--- src/rtl/spi_pkg.sv ---
// Shared types and defaults for the SPI subordinate endpoint.
package spi_pkg;

    typedef enum logic [1:0] {
        StIdle,
        StLoad,
        StShift,
        StComplete
    } spi_state_e;

    localparam int unsigned DATA_W_DEFAULT = 8;
    localparam logic [7:0] IDLE_TX_DEFAULT = 8'hFF;

endpackage

--- src/rtl/spi_sync_edge.sv ---
// Multi-flop input synchronizer with one extra flop for rise/fall pulse detection.
module spi_sync_edge #(
    parameter int unsigned SYNC_STAGES = 2,
    parameter logic        RESET_VAL   = 1'b0
) (
    input  logic clk,
    input  logic reset,
    input  logic d_i,
    output logic sync_o,
    output logic rise_o,
    output logic fall_o
);

    logic [SYNC_STAGES-1:0] sync_q, sync_d;
    logic                   prev_q, prev_d;

    always_comb begin
        sync_d = {sync_q[SYNC_STAGES-2:0], d_i};
        prev_d = sync_q[SYNC_STAGES-1];
    end

    always_ff @(posedge clk or posedge reset) begin
        if (reset) begin
            sync_q <= {SYNC_STAGES{RESET_VAL}};
            prev_q <= RESET_VAL;
        end else begin
            sync_q <= sync_d;
            prev_q <= prev_d;
        end
    end

    assign sync_o = sync_q[SYNC_STAGES-1];
    assign rise_o = sync_o & ~prev_q;
    assign fall_o = ~sync_o & prev_q;

endmodule

--- src/rtl/spi_slave.sv ---
// SPI subordinate: MSB-first frames framed by active-low CS, oversampled on clk.
// Optional sticky tx underrun flag enabled by defining SPI_SLAVE_UNDERRUN_FLAG_EN.
module spi_slave
    import spi_pkg::*;
#(
    parameter int unsigned       DATA_W      = DATA_W_DEFAULT,
    parameter int unsigned       SYNC_STAGES = 2,
    parameter logic [DATA_W-1:0] IDLE_TX     = DATA_W'(IDLE_TX_DEFAULT)
) (
    input  logic              clk,
    input  logic              reset,
    input  logic              SCK,
    input  logic              CS,
    input  logic              MOSI,
    output logic              MISO,
    output logic              miso_oe,
    input  logic [DATA_W-1:0] tx_data,
    input  logic              tx_valid,
    output logic              tx_ready,
    output logic [DATA_W-1:0] rx_data,
    output logic              rx_valid,
    output logic              busy
`ifdef SPI_SLAVE_UNDERRUN_FLAG_EN
    ,
    output logic              tx_underrun
`endif
);

    localparam int unsigned CNT_W = (DATA_W > 1) ? $clog2(DATA_W) : 1;
    localparam logic [CNT_W-1:0] CNT_MAX = CNT_W'(DATA_W - 1);

    logic sck_rise, sck_fall;
    logic cs_sync, cs_rise, cs_fall;
    logic mosi_sync, mosi_rise_unused, mosi_fall_unused;

    spi_sync_edge #(.SYNC_STAGES(SYNC_STAGES), .RESET_VAL(1'b0)) u_sync_sck (
        .clk    (clk),
        .reset  (reset),
        .d_i    (SCK),
        .sync_o (),
        .rise_o (sck_rise),
        .fall_o (sck_fall)
    );

    spi_sync_edge #(.SYNC_STAGES(SYNC_STAGES), .RESET_VAL(1'b1)) u_sync_cs (
        .clk    (clk),
        .reset  (reset),
        .d_i    (CS),
        .sync_o (cs_sync),
        .rise_o (cs_rise),
        .fall_o (cs_fall)
    );

    spi_sync_edge #(.SYNC_STAGES(SYNC_STAGES), .RESET_VAL(1'b0)) u_sync_mosi (
        .clk    (clk),
        .reset  (reset),
        .d_i    (MOSI),
        .sync_o (mosi_sync),
        .rise_o (mosi_rise_unused),
        .fall_o (mosi_fall_unused)
    );

    spi_state_e        state_q, state_d;
    logic [CNT_W-1:0]  bit_cnt_q, bit_cnt_d;
    logic [DATA_W-1:0] tx_shift_q, tx_shift_d;
    logic [DATA_W-1:0] rx_shift_q, rx_shift_d;
    logic [DATA_W-1:0] hold_q, hold_d;
    logic              hold_full_q, hold_full_d;
    logic              miso_q, miso_d;
    logic              miso_oe_q, miso_oe_d;
    logic [DATA_W-1:0] rx_data_q, rx_data_d;
    logic              rx_valid_q, rx_valid_d;
    logic              tx_fire;

    assign tx_fire = tx_valid & ~hold_full_q;

    always_comb begin
        state_d     = state_q;
        bit_cnt_d   = bit_cnt_q;
        tx_shift_d  = tx_shift_q;
        rx_shift_d  = rx_shift_q;
        hold_d      = hold_q;
        hold_full_d = hold_full_q;
        miso_d      = miso_q;
        rx_data_d   = rx_data_q;
        rx_valid_d  = 1'b0;

        unique case (state_q)
            StIdle: begin
                if (cs_fall) state_d = StLoad;
            end
            StLoad: begin
                // The byte is consumed even if CS rises in this same cycle.
                if (hold_full_q) begin
                    tx_shift_d  = hold_q;
                    hold_full_d = 1'b0;
                end else begin
                    tx_shift_d  = IDLE_TX;
                end
                miso_d    = tx_shift_d[DATA_W-1];
                bit_cnt_d = CNT_MAX;
                state_d   = cs_rise ? StIdle : StShift;
            end
            StShift: begin
                if (cs_rise) begin
                    state_d = StIdle;
                end else if (sck_fall) begin
                    rx_shift_d[bit_cnt_q] = mosi_sync;
                    if (bit_cnt_q == '0) begin
                        rx_data_d  = rx_shift_d;
                        rx_valid_d = 1'b1;
                        state_d    = StComplete;
                    end else begin
                        bit_cnt_d = bit_cnt_q - 1'b1;
                    end
                end else if (sck_rise) begin
                    miso_d = tx_shift_q[bit_cnt_q];
                end
            end
            StComplete: begin
                state_d = cs_sync ? StIdle : StLoad;
            end
            default: state_d = StIdle;
        endcase

        // Applied after LOAD so a same-cycle handshake refills the holding register.
        if (tx_fire) begin
            hold_d      = tx_data;
            hold_full_d = 1'b1;
        end

        miso_oe_d = (state_d != StIdle);
    end

    always_ff @(posedge clk or posedge reset) begin
        if (reset) begin
            state_q     <= StIdle;
            bit_cnt_q   <= CNT_MAX;
            tx_shift_q  <= '0;
            rx_shift_q  <= '0;
            hold_q      <= '0;
            hold_full_q <= 1'b0;
            miso_q      <= 1'b0;
            miso_oe_q   <= 1'b0;
            rx_data_q   <= '0;
            rx_valid_q  <= 1'b0;
        end else begin
            state_q     <= state_d;
            bit_cnt_q   <= bit_cnt_d;
            tx_shift_q  <= tx_shift_d;
            rx_shift_q  <= rx_shift_d;
            hold_q      <= hold_d;
            hold_full_q <= hold_full_d;
            miso_q      <= miso_d;
            miso_oe_q   <= miso_oe_d;
            rx_data_q   <= rx_data_d;
            rx_valid_q  <= rx_valid_d;
        end
    end

`ifdef SPI_SLAVE_UNDERRUN_FLAG_EN
    logic underrun_q, underrun_d;

    // Set has priority over the handshake clear.
    always_comb begin
        underrun_d = underrun_q;
        if (tx_fire) underrun_d = 1'b0;
        if ((state_q == StLoad) && !hold_full_q) underrun_d = 1'b1;
    end

    always_ff @(posedge clk or posedge reset) begin
        if (reset) underrun_q <= 1'b0;
        else       underrun_q <= underrun_d;
    end

    assign tx_underrun = underrun_q;
`endif

    assign MISO     = miso_q;
    assign miso_oe  = miso_oe_q;
    assign tx_ready = ~hold_full_q;
    assign rx_data  = rx_data_q;
    assign rx_valid = rx_valid_q;
    assign busy     = (state_q != StIdle);

endmodule

--- config.mk ---
export PLATFORM = asap7
export DESIGN_NAME = spi_slave
export DESIGN_NICKNAME = d
export VERILOG_FILES = /design/src/rtl/spi_pkg.sv /design/src/rtl/spi_sync_edge.sv /design/src/rtl/spi_slave.sv
export SDC_FILE = /design/constraint.sdc
export NUM_CORES = 1
export LEC_CHECK = 0
export ABC_CLOCK_PERIOD_IN_PS = 245
export BUFFER_PORTS_ARGS = -buffer_cell BUFx2_ASAP7_75t_R
export CAP_MARGIN = 10
export CORE_MARGIN = 1
export CORE_UTILIZATION = 58
export CORNER = BC
export CTS_CLUSTER_DIAMETER = 25
export DETAILED_ROUTE_END_ITERATION = 8
export PLACE_DENSITY = 0.91
export SYNTH_ARGS = -nofsm -noshare
export SYNTH_HDL_FRONTEND = slang
export SYNTH_SLANG_ARGS = --single-unit
--- constraint.sdc ---
# times in ps, capacitances in fF
create_clock -name clk -period 245 [get_ports clk]
set_input_delay 24.5 -clock clk [delete_from_list [all_inputs] [get_ports clk]]
set_output_delay 24.5 -clock clk [all_outputs]
set_load 1 [all_outputs]
--- asap7_excerpts/config.mk ---
# From asap7/config.mk (excerpt)
# A value set with ?= is a default, which the design's own settings replace.
export DONT_USE_CELLS          = *x1p*_ASAP7* *xp*_ASAP7*
export DONT_USE_CELLS          += SDF* ICG*
export IO_PLACER_H             ?= M4
export IO_PLACER_V             ?= M5
export PLACE_DENSITY ?= 0.60
export MIN_ROUTING_LAYER       ?= M2
export MIN_CLK_ROUTING_LAYER   ?= M4
export MAX_ROUTING_LAYER       ?= M7
--- asap7_excerpts/tech.lef ---
# From asap7/lef/asap7_tech_1x_201209.lef (excerpt)
LAYER M1
  TYPE ROUTING ;
  DIRECTION VERTICAL ;
  PITCH 0.036 ;
  WIDTH 0.018 ;
END M1
LAYER M2
  TYPE ROUTING ;
  DIRECTION HORIZONTAL ;
  WIDTH 0.018 ;
  PITCH 0.045 0.036 ;
END M2
LAYER M3
  TYPE ROUTING ;
  DIRECTION VERTICAL ;
  PITCH 0.036 ;
  WIDTH 0.018 ;
END M3
LAYER M4
  TYPE ROUTING ;
  DIRECTION HORIZONTAL ;
  PITCH 0.048 ;
  WIDTH 0.024 ;
END M4
LAYER M5
  TYPE ROUTING ;
  DIRECTION VERTICAL ;
  PITCH 0.048 ;
  WIDTH 0.024 ;
END M5
LAYER M6
  TYPE ROUTING ;
  DIRECTION HORIZONTAL ;
  PITCH 0.064 ;
  WIDTH 0.032 ;
END M6
LAYER M7
  TYPE ROUTING ;
  DIRECTION VERTICAL ;
  PITCH 0.064 ;
  WIDTH 0.032 ;
  TYPE ROUTING ;
  DIRECTION VERTICAL ;
END M7
# From asap7/lef/asap7sc7p5t_28_R_1x_220121a.lef (excerpt)
SITE asap7sc7p5t
  CLASS CORE ;
  SIZE 0.054 BY 0.270 ;
END asap7sc7p5t
--- asap7_excerpts/setRC.tcl ---
# From asap7/setRC.tcl (excerpt)
# kohm/um and fF/um, for estimates until the routed wires are extracted.
set_layer_rc -layer M2 -resistance 4.62311E-02 -capacitance 1.84542E-01
set_layer_rc -layer M3 -resistance 3.63251E-02 -capacitance 1.53955E-01
set_layer_rc -layer M4 -resistance 2.03083E-02 -capacitance 1.89434E-01
set_layer_rc -layer M5 -resistance 1.93005E-02 -capacitance 1.71593E-01
set_layer_rc -layer M6 -resistance 1.18619E-02 -capacitance 1.76146E-01
set_layer_rc -layer M7 -resistance 1.25311E-02 -capacitance 1.47030E-01
set_wire_rc -signal -resistance 3.23151E-02 -capacitance 1.73323E-01
set_wire_rc -clock -resistance 5.13971E-02 -capacitance 1.44549E-01
--- asap7_excerpts/cells.lib ---
/* Parts of the Liberty data used for synthesis and timing (excerpt, values as in the source). It
   holds, for a selection of cell families, the type with the most total area after synthesis. Some
   cells of the worst setup path after synthesis are included. Some of that path's arcs have their
   delay table, with only the index points near the path's slews and loads. Where several tables fit
   an arc's edges, the slowest sets its delay; tables that set no delay on this path are left out.
   All files have the units and conditions of the first. Other cells, attributes and tables are
   omitted. */
/* asap7/lib/NLDM/asap7sc7p5t_AO_RVT_FF_nldm_211120.lib.gz */
library (asap7sc7p5t_AO_RVT_FF_nldm_211120) {
  delay_model : table_lookup;
  capacitive_load_unit (1,ff);
  leakage_power_unit : "1pW";
  time_unit : "1ps";
  voltage_unit : "1V";
  nom_temperature : 0;
  nom_voltage : 0.77;
  operating_conditions (PVT_0P77V_0C) {
    process : 1;
    temperature : 0;
    voltage : 0.77;
  }
  cell (AOI21x1_ASAP7_75t_R) {
    area : 0.11664;
    leakage_power () {
      value : 80.7926;
    }
    pin (Y) {
      direction : output;
      function : "(!A1 * !B) + (!A2 * !B)";
    }
    pin (A1) {
      direction : input;
      capacitance : 1.23979;
      rise_capacitance : 1.22328;
      fall_capacitance : 1.23979;
    }
    pin (A2) {
      direction : input;
      capacitance : 1.08977;
      rise_capacitance : 1.08884;
      fall_capacitance : 1.08977;
    }
    pin (B) {
      direction : input;
      capacitance : 1.24162;
      rise_capacitance : 1.24162;
      fall_capacitance : 1.23913;
    }
  }
}
/* asap7/lib/NLDM/asap7sc7p5t_INVBUF_RVT_FF_nldm_220122.lib.gz */
library (asap7sc7p5t_INVBUF_RVT_FF_nldm_211120) {
  lu_table_template (delay_template_7x7_x1) {
    variable_1 : input_net_transition;
    variable_2 : total_output_net_capacitance;
  }
  cell (BUFx12f_ASAP7_75t_R) {
    area : 0.26244;
    pin (Y) {
      direction : output;
      function : "A";
      timing () {
        related_pin : "A";
        timing_sense : positive_unate;
        timing_type : combinational;
        cell_fall (delay_template_7x7_x1) {
          index_1 ("10, 20");
          index_2 ("5.76, 11.52");
          values ( \
            "13.8548, 15.603", \
            "16.8647, 18.6264" \
          );
        }
      }
    }
    pin (A) {
      direction : input;
      capacitance : 2.60175;
      rise_capacitance : 2.60175;
      fall_capacitance : 2.59691;
    }
  }
  cell (INVx6_ASAP7_75t_R) {
    area : 0.11664;
    pin (Y) {
      direction : output;
      function : "!A";
      timing () {
        related_pin : "A";
        timing_sense : negative_unate;
        timing_type : combinational;
        cell_fall (delay_template_7x7_x1) {
          index_1 ("10, 20, 40");
          index_2 ("5.76, 11.52");
          values ( \
            "6.56404, 9.11547", \
            "8.30547, 11.6861", \
            "10.4255, 14.952" \
          );
        }
      }
    }
    pin (A) {
      direction : input;
      capacitance : 3.86653;
      rise_capacitance : 3.86653;
      fall_capacitance : 3.86425;
    }
  }
}
/* asap7/lib/NLDM/asap7sc7p5t_OA_RVT_FF_nldm_211120.lib.gz */
library (asap7sc7p5t_OA_RVT_FF_nldm_211120) {
  lu_table_template (delay_template_7x7_x1) {
    variable_1 : input_net_transition;
    variable_2 : total_output_net_capacitance;
  }
  cell (OA211x2_ASAP7_75t_R) {
    area : 0.11664;
    pin (Y) {
      direction : output;
      function : "(A1 * B * C) + (A2 * B * C)";
      timing () {
        related_pin : "B";
        timing_sense : positive_unate;
        timing_type : combinational;
        when : "(A1 * A2 * C)";
        cell_fall (delay_template_7x7_x1) {
          index_1 ("10, 20, 40");
          index_2 ("2.88, 5.76, 11.52");
          values ( \
            "30.0301, 34.6137, 42.2793", \
            "33.1619, 37.7473, 45.4664", \
            "40.0897, 44.6696, 52.339" \
          );
        }
      }
    }
    pin (A1) {
      direction : input;
      capacitance : 0.541166;
      rise_capacitance : 0.536639;
      fall_capacitance : 0.541166;
    }
    pin (A2) {
      direction : input;
      capacitance : 0.570419;
      rise_capacitance : 0.570067;
      fall_capacitance : 0.570419;
    }
    pin (B) {
      direction : input;
      capacitance : 0.437017;
      rise_capacitance : 0.437017;
      fall_capacitance : 0.430291;
    }
    pin (C) {
      direction : input;
      capacitance : 0.447261;
      rise_capacitance : 0.447261;
      fall_capacitance : 0.439142;
    }
  }
  cell (OA21x2_ASAP7_75t_R) {
    area : 0.10206;
    leakage_power () {
      value : 118.393;
    }
    pin (Y) {
      direction : output;
      function : "(A1 * B) + (A2 * B)";
      timing () {
        related_pin : "B";
        timing_sense : positive_unate;
        timing_type : combinational;
        when : "(A1 * !A2)";
        cell_rise (delay_template_7x7_x1) {
          index_1 ("10, 20");
          index_2 ("1.44, 2.88");
          values ( \
            "17.1387, 19.688", \
            "18.9316, 21.4773" \
          );
        }
      }
    }
    pin (A1) {
      direction : input;
      capacitance : 0.618357;
      rise_capacitance : 0.61012;
      fall_capacitance : 0.618357;
    }
    pin (A2) {
      direction : input;
      capacitance : 0.64849;
      rise_capacitance : 0.64849;
      fall_capacitance : 0.648421;
    }
    pin (B) {
      direction : input;
      capacitance : 0.636321;
      rise_capacitance : 0.636321;
      fall_capacitance : 0.629252;
    }
  }
}
/* asap7/lib/NLDM/asap7sc7p5t_SIMPLE_RVT_FF_nldm_211120.lib.gz */
library (asap7sc7p5t_SIMPLE_RVT_FF_nldm_250407) {
  lu_table_template (delay_template_7x7) {
    variable_1 : input_net_transition;
    variable_2 : total_output_net_capacitance;
  }
  cell (AND3x4_ASAP7_75t_R) {
    area : 0.20412;
    pin (Y) {
      direction : output;
      function : "(A * B * C)";
      timing () {
        related_pin : "B";
        timing_sense : positive_unate;
        timing_type : combinational;
        cell_fall (delay_template_7x7) {
          index_1 ("5, 10, 20");
          index_2 ("5.76, 11.52");
          values ( \
            "21.1492, 25.2565", \
            "22.814, 26.9339", \
            "26.1985, 30.3186" \
          );
        }
      }
    }
    pin (A) {
      direction : input;
      capacitance : 1.08526;
      rise_capacitance : 1.08323;
      fall_capacitance : 1.08526;
    }
    pin (B) {
      direction : input;
      capacitance : 1.04071;
      rise_capacitance : 1.04071;
      fall_capacitance : 1.00843;
    }
    pin (C) {
      direction : input;
      capacitance : 1.07619;
      rise_capacitance : 1.07619;
      fall_capacitance : 1.0428;
    }
  }
  cell (NAND2x1_ASAP7_75t_R) {
    area : 0.08748;
    cell_leakage_power : 73.0228;
    leakage_power () {
      value : 73.0228;
    }
    pin (Y) {
      direction : output;
      function : "(!A) + (!B)";
    }
    pin (A) {
      direction : input;
      capacitance : 1.07898;
      rise_capacitance : 1.07898;
      fall_capacitance : 1.04531;
    }
    pin (B) {
      direction : input;
      capacitance : 1.08055;
      rise_capacitance : 1.07894;
      fall_capacitance : 1.08055;
    }
  }
  cell (NAND2x2_ASAP7_75t_R) {
    area : 0.1458;
    pin (Y) {
      direction : output;
      function : "(!A) + (!B)";
      timing () {
        related_pin : "B";
        timing_sense : negative_unate;
        timing_type : combinational;
        cell_rise (delay_template_7x7) {
          index_1 ("5, 10, 20, 40");
          index_2 ("1.44, 2.88, 5.76, 11.52");
          values ( \
            "6.34255, 8.44249, 12.4331, 20.1678", \
            "7.92297, 10.0419, 14.0515, 21.8378", \
            "10.1703, 12.9648, 17.418, 25.23", \
            "13.4707, 17.103, 22.9483, 32.1045" \
          );
        }
      }
    }
    pin (A) {
      direction : input;
      capacitance : 2.09909;
      rise_capacitance : 2.09909;
      fall_capacitance : 2.03619;
    }
    pin (B) {
      direction : input;
      capacitance : 2.22176;
      rise_capacitance : 2.21795;
      fall_capacitance : 2.22176;
    }
  }
}
/* asap7/lib/NLDM/asap7sc7p5t_SEQ_RVT_FF_nldm_220123.lib */
library (asap7sc7p5t_SEQ_RVT_FF_nldm_220123) {
  lu_table_template (delay_template_7x7) {
    variable_1 : input_net_transition;
    variable_2 : total_output_net_capacitance;
  }
  cell (DFFASRHQNx1_ASAP7_75t_R) {
    area : 0.37908;
    leakage_power () {
      value : 190.671;
    }
    pin (QN) {
      direction : output;
      function : "IQN";
      timing () {
        related_pin : "CLK";
        timing_sense : non_unate;
        timing_type : rising_edge;
        cell_rise (delay_template_7x7) {
          index_1 ("5, 10, 20");
          index_2 ("2.88, 5.76");
          values ( \
            "46.3054, 55.9834", \
            "47.8334, 57.5094", \
            "50.5411, 60.2201" \
          );
        }
      }
    }
    pin (CLK) {
      direction : input;
      capacitance : 0.503152;
      rise_capacitance : 0.503152;
      fall_capacitance : 0.502958;
    }
    pin (D) {
      direction : input;
      capacitance : 0.623429;
      rise_capacitance : 0.623429;
      fall_capacitance : 0.620511;
    }
    pin (RESETN) {
      direction : input;
      capacitance : 0.802909;
      rise_capacitance : 0.802909;
      fall_capacitance : 0.800303;
    }
    pin (SETN) {
      direction : input;
      capacitance : 1.16446;
      rise_capacitance : 1.16211;
      fall_capacitance : 1.16446;
    }
    ff (IQN,IQNN) {
      clear : "!SETN";
      clocked_on : "CLK";
      next_state : "!D";
      preset : "!RESETN";
    }
  }
}
[The excerpt's cells in the synthesized netlist]
Instances and area
  DFFASRHQNx1: number 48, total area 18.196 um2
  NAND2x1: number 27, total area 2.362 um2
  AOI21x1: number 17, total area 1.983 um2
  OA21x2: number 16, total area 1.633 um2
  OA211x2: number 5, total area 0.583 um2
  NAND2x2: number 2, total area 0.292 um2
  BUFx12f: number 1, total area 0.262 um2
  AND3x4: number 1, total area 0.204 um2
  INVx6: number 1, total area 0.117 um2
  other types (19): number 80, total area 6.182 um2
  all cells: number 198, total area 31.814 um2

[Slew, load and delay along the worst setup path after synthesis]
No wires, ideal clock.
Start of the path
  path kind: register to register
  clock arrival at the launching flip-flop: 0.0 ps
Arc by arc
  DFFASRHQNx1: timing arc CLK -> QN, transitions rise -> rise, input slew 0.0 ps, fanout 6, output load 5.75 fF, arc delay 54.4 ps
  INVx3: timing arc A -> Y, transitions rise -> fall, input slew 43.8 ps, fanout 3, output load 1.47 fF, arc delay 7.7 ps
  OA211x2: timing arc B -> Y, transitions fall -> fall, input slew 10.4 ps, fanout 5, output load 3.82 fF, arc delay 31.7 ps
  AND3x4: timing arc B -> Y, transitions fall -> fall, input slew 17.3 ps, fanout 6, output load 6.13 fF, arc delay 25.5 ps
  NAND2x2: timing arc B -> Y, transitions fall -> rise, input slew 12.9 ps, fanout 2, output load 4.96 fF, arc delay 13.9 ps
  INVx6: timing arc A -> Y, transitions rise -> fall, input slew 21.4 ps, fanout 8, output load 9.66 fF, arc delay 10.8 ps
  BUFx12f: timing arc A -> Y, transitions fall -> fall, input slew 13.3 ps, fanout 10, output load 8.02 fF, arc delay 15.5 ps
  NAND2x2: timing arc B -> Y, transitions fall -> rise, input slew 7.7 ps, fanout 1, output load 0.64 fF, arc delay 6.0 ps
  OA21x2: timing arc B -> Y, transitions rise -> rise, input slew 12.4 ps, fanout 1, output load 0.62 fF, arc delay 16.1 ps
At the end point
  arrival: 181.7 ps
  required time: 230.4 ps
  path slack: 48.6 ps

==> reports/results.txt <==
status: finished, final reports clean
1st-iter DRT viols: 33
setup bufs post-CTS: 0
Slew headroom: 0.538
DRT Wirelength: 485 um
cell area after synthesis: 31.8 sq um
Worst Setup SP: state_q[1]
total gr overflow: 0
layout overhead on the synthesized area: 22.4%
final setup TNS: 0 ps
CP max-delay cell: DFFASRHQNx1
nets@finish: 303
HP Class: in2reg
Main synth FF type: DFFASRHQNx1
RSZ-0062 raised after global routing: no
Reg-to-Reg End: rx_data[0]
area occupied by registers: 18.2 sq um
post-synthesis xor/xnor area fraction: 0
critical path, cell by cell: INVx3 > OA211x2 > AND3x4 > NAND2x2 > INVx6 > AND2x2 > AOI21x1
Mapped Avg Cell Area: 0.161 sq um
Flop pwr share: 0.485
Synth top area share: 0.572
DIE WIDTH: 9.41 um
actual slew at the worst max-slew pin: 148 ps
vias in the first global route: 2007
Cells after Synth: 198
worst-path fanout max: 17
GR peak layer: M3
Placed Area: 36.9 sq um
Die Height: 9.41 um
DRC viols: 0
most frequent cell after synthesis: DFFASRHQNx1
vias per cell: 5.79
Comb power frac: 0.299
GR Util M3: 0.176
Arr. time, crit path: 230 ps
routability cong.: 0.503
Hold Fails Final Rpt: 0
kind of critical path: reg2reg
share of cells above drive strength 1: 0.307
switching power share of the total: 0.333
Core Rows: 27
worst reg2reg path depth: 7
largest family of logic cells by synthesized area: simple AND/OR/NAND/NOR gates
CTS Buffer Depth: 2
FF-to-FF Start: state_q[1]
largest net degree at the start of global routing: 23
CP peak stage delay: 63 ps
CTS Sinks: 48
R2R Setup Slk: 43 ps
Initial Util: 0.594
Worst setup SP type: flop
Final min period: 202 ps
maximum achievable frequency: 4950 MHz
area share of fa/ha/maj cells after synthesis: 0
TritonCTS clock tree: done
P_int: 603 uW
top post-synthesis cells by count: 48 x DFFASRHQNx1, 27 x NAND2x1, 26 x INVx1, 17 x AOI21x1, 16 x OA21x2
sw power: 301 uW
Inserted Clock Buffers: 5
routing usage on M2: 0.139
simple-gate share of the synthesized area: 0.185
Synth Warn #: 1
sequential area share after synthesis: 0.572
leakage: 18.4 nW
latest clock arrival within the worst-skew pair: 41 ps
ys async rst share: 1.00
synth top area cells: DFFASRHQNx1 57%, NAND2x1 7.4%, AOI21x1 6.2%, OA21x2 5.1%, AND3x1 4.1%
register bit total from synthesis: 48
WL/cell: 1.41 um
# diodes: 0
H-tree level count: 2
post-CTS sizing: 0
Slew Viols, Final: 0
Hold Buf Count CTS: 14
final setup vio count: 0
compound-cell area share of the yosys netlist: 0.179
Clk pwr share: 0.215
HPWL after DPL: 357 um
Yosys top cell by area: DFFASRHQNx1
global-route wire length before repair: 863 um
Core ar.: 53.5 sq um
post-route design area: 38.9 sq um
vias: 1991
Final Cycle Share: 0.824
pre-CTS WS: 48.6 ps
IO Port Bufs: 26
Total Routing Usage GR: 0.0753
CTS clk-pin slew, worst paths: 31 ps
CP required: 273 ps
Detail Route Antenna Nets: 0
crit path to: rx_data[0]
drt pass-1 iters: 2
Critical Path Sink Type: flop
Die Area: 88.5 sq um
area of the multi-input gates: 11.6 sq um
Max rail drop VDD: 0.00530 V
fill count: 286
slack of the critical path: 43.0 ps
Cell variety after synth: 28
root buf cell: BUFx2
M4 usage: 0.0303
io pins: 27
max cap viols: 0
PD cells: 23200 mW/mm^2
Clock Skew: 3.80 ps
through the flow:
stage	total power, mW	hold slack [ps]	utilization	std cells
after global placement	0.707	25.5	0.690	322
after floorplan	0.672	14.5	-	245
after CTS	0.905	2.33	0.727	344
after detailed placement	0.713	25.6	0.690	322
after global routing	0.934	0.703	0.727	344
final	0.904	2.97	0.727	344
worst max-delay path: cells and delay by family (launching register included):
family | cells | cell delay, ps
AO/OA/AOI/OAI | 2 | 42
AND/OR/NAND/NOR | 3 | 60
flip-flops | 1 | 63
buffers and inverters | 2 | 22
per-layer routing:
layer,routed length [um],share of wire,vias up
M7,0,0,-
M6,0,0,0
M4,44,0.091,11
M5,10,0.021,0
M3,273,0.56,95
M1,-,-,783
M2,157,0.32,1102
layout by cell type (no fill, tap or decap), types with 2 or more instances in the layout:
| master | synthesis | layout |
|---|---|---|
| DFFASRHQNx1 | 48 | 48 |
| AND3x1 | 15 | 15 |
| AO32x1 | 2 | 2 |
| AOI21x1 | 17 | 17 |
| OR4x1 | 2 | 2 |
| OAI21x1 | 3 | 3 |
| BUFx12 | 0 | 2 |
| OA21x2 | 16 | 16 |
| AO21x1 | 7 | 7 |
| OA211x2 | 5 | 5 |
| NAND2x1 | 27 | 27 |
| TIEHIx1 | 1 | 48 |
| OR3x1 | 4 | 4 |
| OA22x2 | 2 | 2 |
| BUFx3 | 1 | 3 |
| BUFx2 | 3 | 45 |
| NAND2x2 | 2 | 2 |
| AND2x2 | 7 | 7 |
| INVx1 | 26 | 26 |
sequential cells by signal (all words and copies together) (netlist names), 2 cells and up:
register,flops
u_sync_mosi.sync_q,2
u_sync_cs.sync_q,2
tx_shift_q,8
rx_data,8
hold_q,8
rx_shift_q,7
u_sync_sck.sync_q,2
bit_cnt_q,3
state_q,2
logic make-up (layout without fill, tap and decap cells):
family	after synthesis	count (layout)
simple gates	63	63
compound gates	52	52
flops	48	48
buf+inv	34	79
other cells	1	48
how the worst min path moves through the flow:
stage / startpoint / to / slack [ps] / depth (start not counted)
2_1_floorplan: CS / u_sync_cs.sync_q[0] / 15 / 0
3_3_place_gp: SCK / u_sync_sck.sync_q[0] / 26 / 1
3_5_place_dp: SCK / u_sync_sck.sync_q[0] / 26 / 1
4_1_cts: SCK / u_sync_sck.sync_q[0] / 2 / 3
5_1_grt: SCK / u_sync_sck.sync_q[0] / 0.7 / 3
6_report: SCK / u_sync_sck.sync_q[0] / 3 / 3
cell type report:
| cell class | count | share of cell area |
|---|---|---|
| clock buffers | 8 | 0.0258 |
| repair buffers | 43 | 0.0816 |
| well taps | 54 | 0.0404 |
| inverters | 28 | 0.0341 |
| flip-flops and latches | 48 | 0.467 |
| tie cells | 48 | 0.0539 |
| multi-input cells | 115 | 0.297 |
power groups by stage:
stage | sequential [mW] | clock (mW) | combinational (mW)
global placement | 0.445 | 0 | 0.261
global route | 0.444 | 0.203 | 0.286
detailed placement | 0.448 | 0 | 0.266
finish | 0.439 | 0.195 | 0.271
floorplan | 0.437 | 0 | 0.235
CTS | 0.439 | 0.195 | 0.271
Note: power is estimated with default switching activity, not from simulation.
